`src/rtl/montgomery_pkg.sv`:
```
// Shared constants and types for the q = 3329 Montgomery multiplier (R = 2^12).
package montgomery_pkg;

   localparam int W           = 12;
   localparam int Q           = 3329;
   localparam int QINV_NEG    = 3327;
   localparam int R_INV_MOD_Q = 2704;
   localparam int R_MOD_Q     = 767;
   localparam int LAT         = 3;

   typedef logic [W-1:0]   coef_t;
   typedef logic [2*W-1:0] prod_t;
   typedef logic [2*W:0]   sum_t;
   typedef logic [W:0]     red_t;

   localparam red_t Q_EXT = red_t'(Q);

   // u < 2Q for in-range operands, so a single conditional subtract fully reduces
   function automatic coef_t cond_sub_q(input red_t u);
      return (u >= Q_EXT) ? coef_t'(u - Q_EXT) : coef_t'(u);
   endfunction

endpackage

```
`src/rtl/montgomery_reduce.sv`:
```
// Montgomery reduction of a 24-bit product: quotient stage then add/shift/subtract stage.
module montgomery_reduce
   import montgomery_pkg::*;
(
   input  logic  clk,
   input  logic  rst_n,
   input  prod_t t_i,
   input  logic  valid_i,
   output coef_t r_o,
   output logic  valid_o,
   output logic  busy_o
);

   prod_t t2_q, t2_d;
   coef_t m_q, m_d;
   logic  v2_q, v2_d;
   coef_t r_q, r_d;
   logic  vo_q, vo_d;

   sum_t  sum_w;
   red_t  u_w;

   always_comb begin
      t2_d = t2_q;
      m_d  = m_q;
      v2_d = valid_i;
      if (valid_i) begin
         t2_d = t_i;
         m_d  = t_i[W-1:0] * coef_t'(QINV_NEG);
      end
   end

   // Low W bits of the sum are zero by choice of m; only the shifted part is kept
   always_comb begin
      sum_w = sum_t'(t2_q) + sum_t'(m_q) * sum_t'(Q);
      u_w   = red_t'(sum_w >> W);
   end

   always_comb begin
      r_d  = r_q;
      vo_d = v2_q;
      if (v2_q) begin
         r_d = cond_sub_q(u_w);
      end
   end

   always_ff @(posedge clk or negedge rst_n) begin
      if (!rst_n) begin
         t2_q <= '0;
         m_q  <= '0;
         v2_q <= 1'b0;
         r_q  <= '0;
         vo_q <= 1'b0;
      end else begin
         t2_q <= t2_d;
         m_q  <= m_d;
         v2_q <= v2_d;
         r_q  <= r_d;
         vo_q <= vo_d;
      end
   end

   assign r_o     = r_q;
   assign valid_o = vo_q;
   assign busy_o  = v2_q | vo_q;

endmodule

```
`src/rtl/montgomery_top.sv`:
```
// Streaming 12-bit Montgomery multiplier: r = a*b*R^-1 mod 3329, one pair per clock, latency 3.
module montgomery_top
   import montgomery_pkg::*;
(
   input  logic         clk,
   input  logic         rst_n,
   input  logic         en,
   input  logic [W-1:0] a,
   input  logic [W-1:0] b,
   output logic         busy,
   output logic         done,
   output logic [W-1:0] r
);

   coef_t a_q, a_d;
   coef_t b_q, b_d;
   logic  v0_q, v0_d;
   prod_t t_q, t_d;
   logic  v1_q, v1_d;
   logic  red_busy;

   // Operands are captured first so the multiplier sees registered inputs
   always_comb begin
      a_d  = a_q;
      b_d  = b_q;
      v0_d = en;
      if (en) begin
         a_d = a;
         b_d = b;
      end
   end

   always_comb begin
      t_d  = t_q;
      v1_d = v0_q;
      if (v0_q) begin
         t_d = prod_t'(a_q) * prod_t'(b_q);
      end
   end

   always_ff @(posedge clk or negedge rst_n) begin
      if (!rst_n) begin
         a_q  <= '0;
         b_q  <= '0;
         v0_q <= 1'b0;
         t_q  <= '0;
         v1_q <= 1'b0;
      end else begin
         a_q  <= a_d;
         b_q  <= b_d;
         v0_q <= v0_d;
         t_q  <= t_d;
         v1_q <= v1_d;
      end
   end

   montgomery_reduce u_reduce (
      .clk     (clk),
      .rst_n   (rst_n),
      .t_i     (t_q),
      .valid_i (v1_q),
      .r_o     (r),
      .valid_o (done),
      .busy_o  (red_busy)
   );

   assign busy = en | v0_q | v1_q | red_busy;

endmodule

```
`config.mk`:
```
export PLATFORM = ihp-sg13g2
export DESIGN_NAME = montgomery_top
export DESIGN_NICKNAME = d
export VERILOG_FILES = /design/src/rtl/montgomery_pkg.sv /design/src/rtl/montgomery_reduce.sv /design/src/rtl/montgomery_top.sv
export SDC_FILE = /design/constraint.sdc
export NUM_CORES = 1
export LEC_CHECK = 0
export BUFFER_PORTS_ARGS = -buffer_cell sg13g2_buf_2
export CAP_MARGIN = 20
export CORE_ASPECT_RATIO = 1.2
export CORE_MARGIN = 35
export CORE_UTILIZATION = 35
export DETAILED_ROUTE_END_ITERATION = 7
export GPL_TIMING_DRIVEN = 0
export PLACE_DENSITY_LB_ADDON = 0.12
export SKIP_LAST_GASP = 1
export SYNTH_ARGS = -nofsm -noshare
export SYNTH_HDL_FRONTEND = slang
export SYNTH_HIERARCHICAL = 1
export SYNTH_SLANG_ARGS = --single-unit
```
`constraint.sdc`:
```
create_clock -name clk -period 5.2 [get_ports clk]
set_input_delay 0.52 -clock clk [delete_from_list [all_inputs] [get_ports clk]]
set_output_delay 0.52 -clock clk [all_outputs]
set_load 0.01 [all_outputs]
```
==> results.yml <==
yosys:
  synth-seq-cells: 99
  syn_area_mm2: 0.0284
  synth_top_area_share_pct: 17.1
  ys_seq_area_share_pct: 17.1
  syn_inst: 2393
  yosysWarnings: 4
  syn_nets: 2420
  yosysTopAreaCell: "dfrbpq_1"
  ys_types: 38
  synth.avg_cell_area_um2: 11.9
  synthTopCellsByArea: "dfrbpq_1 (17%), xnor2_1 (14%), nand2_1 (8.3%), o21ai_1 (7.8%), nor2_1 (5.0%)"
cts:
  clk_latency_ns: 0.24
  cts_resized: 0
  cts_tree: "done"
  cts_htree_levels: 4
  cts_hold_buffers: 0
  root_buffer: "buf_16"
  numCtsBuffers: 17
  cts.clk_slew.worst_paths_ns: 0.03
  clk_path_buf_depth: 2
  postCtsSetupBuffers: 0
  cts.sinks: 99
worst_setup_path:
  crit_family: "compound AO/OA/AOI/OAI gates"
  crit_type: "reg2reg"
  endpoint_kind: "flop"
  crit_required_ns: 5.31
  startpoint_type: "flop"
  crit_fanout: 8
  cp_data_arrival_time_ns: 4.75
  worstPathBufferInverterCount: 7
  slowest_stage: "a221oi_1"
  max_stage_delay_ns: 0.30
timing:
  tns_ns: 0
  rsz0062_at_grt: "false"
  max_freq_ghz: 0.216
  hold_viol_final: 0
  setup_viol: 0
  relSlewSlack_pct: 85.2
  clock_skew_ns: 0.0138
  hold-worst-slack_ns: 0.230
  finalCritPeriodShare_pct: 89.1
  fanout_violations: 1
  slew_violations: 0
  worst_slew_pin_slew_ns: 0.371
  period_needed_ns: 4.64
cells_and_area:
  syn_to_final_growth_pct: 7.79
  final_cell_mix: "nand2_1 (324), xnor2_1 (279), buf_1 (250)"
  drive_above_1_share_pct: 5.84
  nNetsFinal: 2618
  final_cells: 2602
  final_common_cell: "nand2_1"
  diodes: 0
drt:
  vias: 17200
  drt_iter0_drc: 1087
  routed_wl_mm: 73.3
  wl_per_cell_um: 28.2
  detail-route-antenna-nets: 0
  drt_pass1_iterations: 5
  route.detailed.drc: 0
  vias_per_cell: 6.61
die:
  num_rows: 81
  fp.dieW_um: 330
  die_h_um: 382
  die-area_mm2: 0.126
  start_util_pct: 35.7
  core-area_mm2: 0.0795
  taps: 0
  ioPinCount: 41
run_status:
  violations: "max-fanout violations"
  status: "finished with violations"
grt:
  grt_use_total_pct: 7.49
  grt_max_degree: 17
  grt-ovfl-total: 0
  grt_pass1_vias: 16300
  antenna_found_initial: 0
  grt_pass1_wl_mm: 112
job:
  cap_violations: 0
place:
  hpwl_mm: 61.5
  place_congestion: 0.480
  numPortBuffers: 40
  place.detailed.instances: 2572
min_path:
  min_path_type: "reg2reg"
cell usage after synthesis, drive strengths merged:
| master | instances |
|---|---|
| and4 | 6 |
| nand3 | 65 |
| or4 | 9 |
| a21oi | 157 |
| o21ai | 243 |
| or2 | 51 |
| nand3b | 22 |
| nor4 | 31 |
| xor2 | 87 |
| xnor2 | 279 |
| and3 | 19 |
| or3 | 11 |
| nor2b | 52 |
| dfrbpq | 99 |
| and2 | 79 |
| buf | 182 |
| inv | 81 |
| nor2 | 198 |
| nand2 | 327 |
| nand2b | 55 |
| a22oi | 64 |
| a21o | 61 |
| a221oi | 46 |
| nand4 | 43 |
| mux2 | 70 |
| nor3 | 56 |
stage by stage:
| stage | util, % | instance area (um^2) | worst slack (ns) |
|---|---|---|---|
| floorplan | - | 28400 | 2.05 |
| global placement | 36.2 | 28800 | 1.19 |
| detailed placement | 37.4 | 29800 | 0.556 |
| CTS | 38.5 | 30600 | 0.488 |
| global route | 38.5 | 30600 | 0.125 |
| finish | 38.5 | 30600 | 0.565 |
worst reg2reg max path, delay by kind of cell, from the launching register on:
kind / cells / stage delay [ns]
AOI/OAI and AO/OA: 11 / 1.86
buffers and inverters: 7 / 1.09
xor gates and xnor gates: 4 / 0.72
and+or+nand+nor: 4 / 0.52
DFF: 1 / 0.19
muxes: 1 / 0.13
final timing paths:
| check | slack [ns] | startpoint | end | cells after the start |
|---|---|---|---|---|
| worst max register to register | 0.56 | a_q[3]$_DFFE_PN0P_ | t_q[21]$_DFFE_PN0P_ | 27 |
| worst min register to register | 0.23 | u_reduce/v2_q$_DFF_PN0_ | u_reduce/valid_o$_DFF_PN0_ | 0 |
| max in group asynchronous | 3.66 | rst_n | a_q[10]$_DFFE_PN0P_ | 4 |
| worst min-delay path | 0.23 | u_reduce/v2_q$_DFF_PN0_ | u_reduce/valid_o$_DFF_PN0_ | 0 |
| min in group asynchronous | 0.72 | rst_n | u_reduce/t2_q[4]$_DFFE_PN0P_ | 2 |
| worst max-delay path | 0.56 | a_q[3]$_DFFE_PN0P_ | t_q[21]$_DFFE_PN0P_ | 27 |
cells by family after synthesis:
group,count (synthesis),synth area share [%]
buf+inv,263,8.21
flops,99,17.1
mux,70,4.47
xor+xnor,366,18.7
simple gates,1024,31.1
compound gates,571,20.5
layer usage:
layer | vias up | share of wire (%) | wire (um) | global-route usage (%)
Metal3 | 681 | 39 | 28600 | 10.7
Metal1 | 8644 | - | - | -
Metal4 | 10 | 7.8 | 5700 | 0.642
Metal2 | 7875 | 53 | 39000 | 19.4
Metal5 | - | 0.080 | 59 | 0
flip-flops by register name, indices dropped and copies added, names as in the netlist:
signal	count
t_q	24
u_reduce/t2_q	23
a_q	12
b_q	12
u_reduce/m_q	12
u_reduce/r_o	12
u_reduce/v2_q	1
u_reduce/valid_o	1
v0_q	1
v1_q	1
layout make-up:
class	instances	area, um^2
clock buffers	17	771
plain buffers	182	1890
flip-flops and latches	99	4850
multi-input cells	2031	21200
inverters	81	443
clock inverters	13	70.8
fillers	5363	48900
repair buffers	179	1370
Power is left out: the tool's default activity adds up to more than one toggle a clock period on the data nets, which glitch-free logic cannot reach.
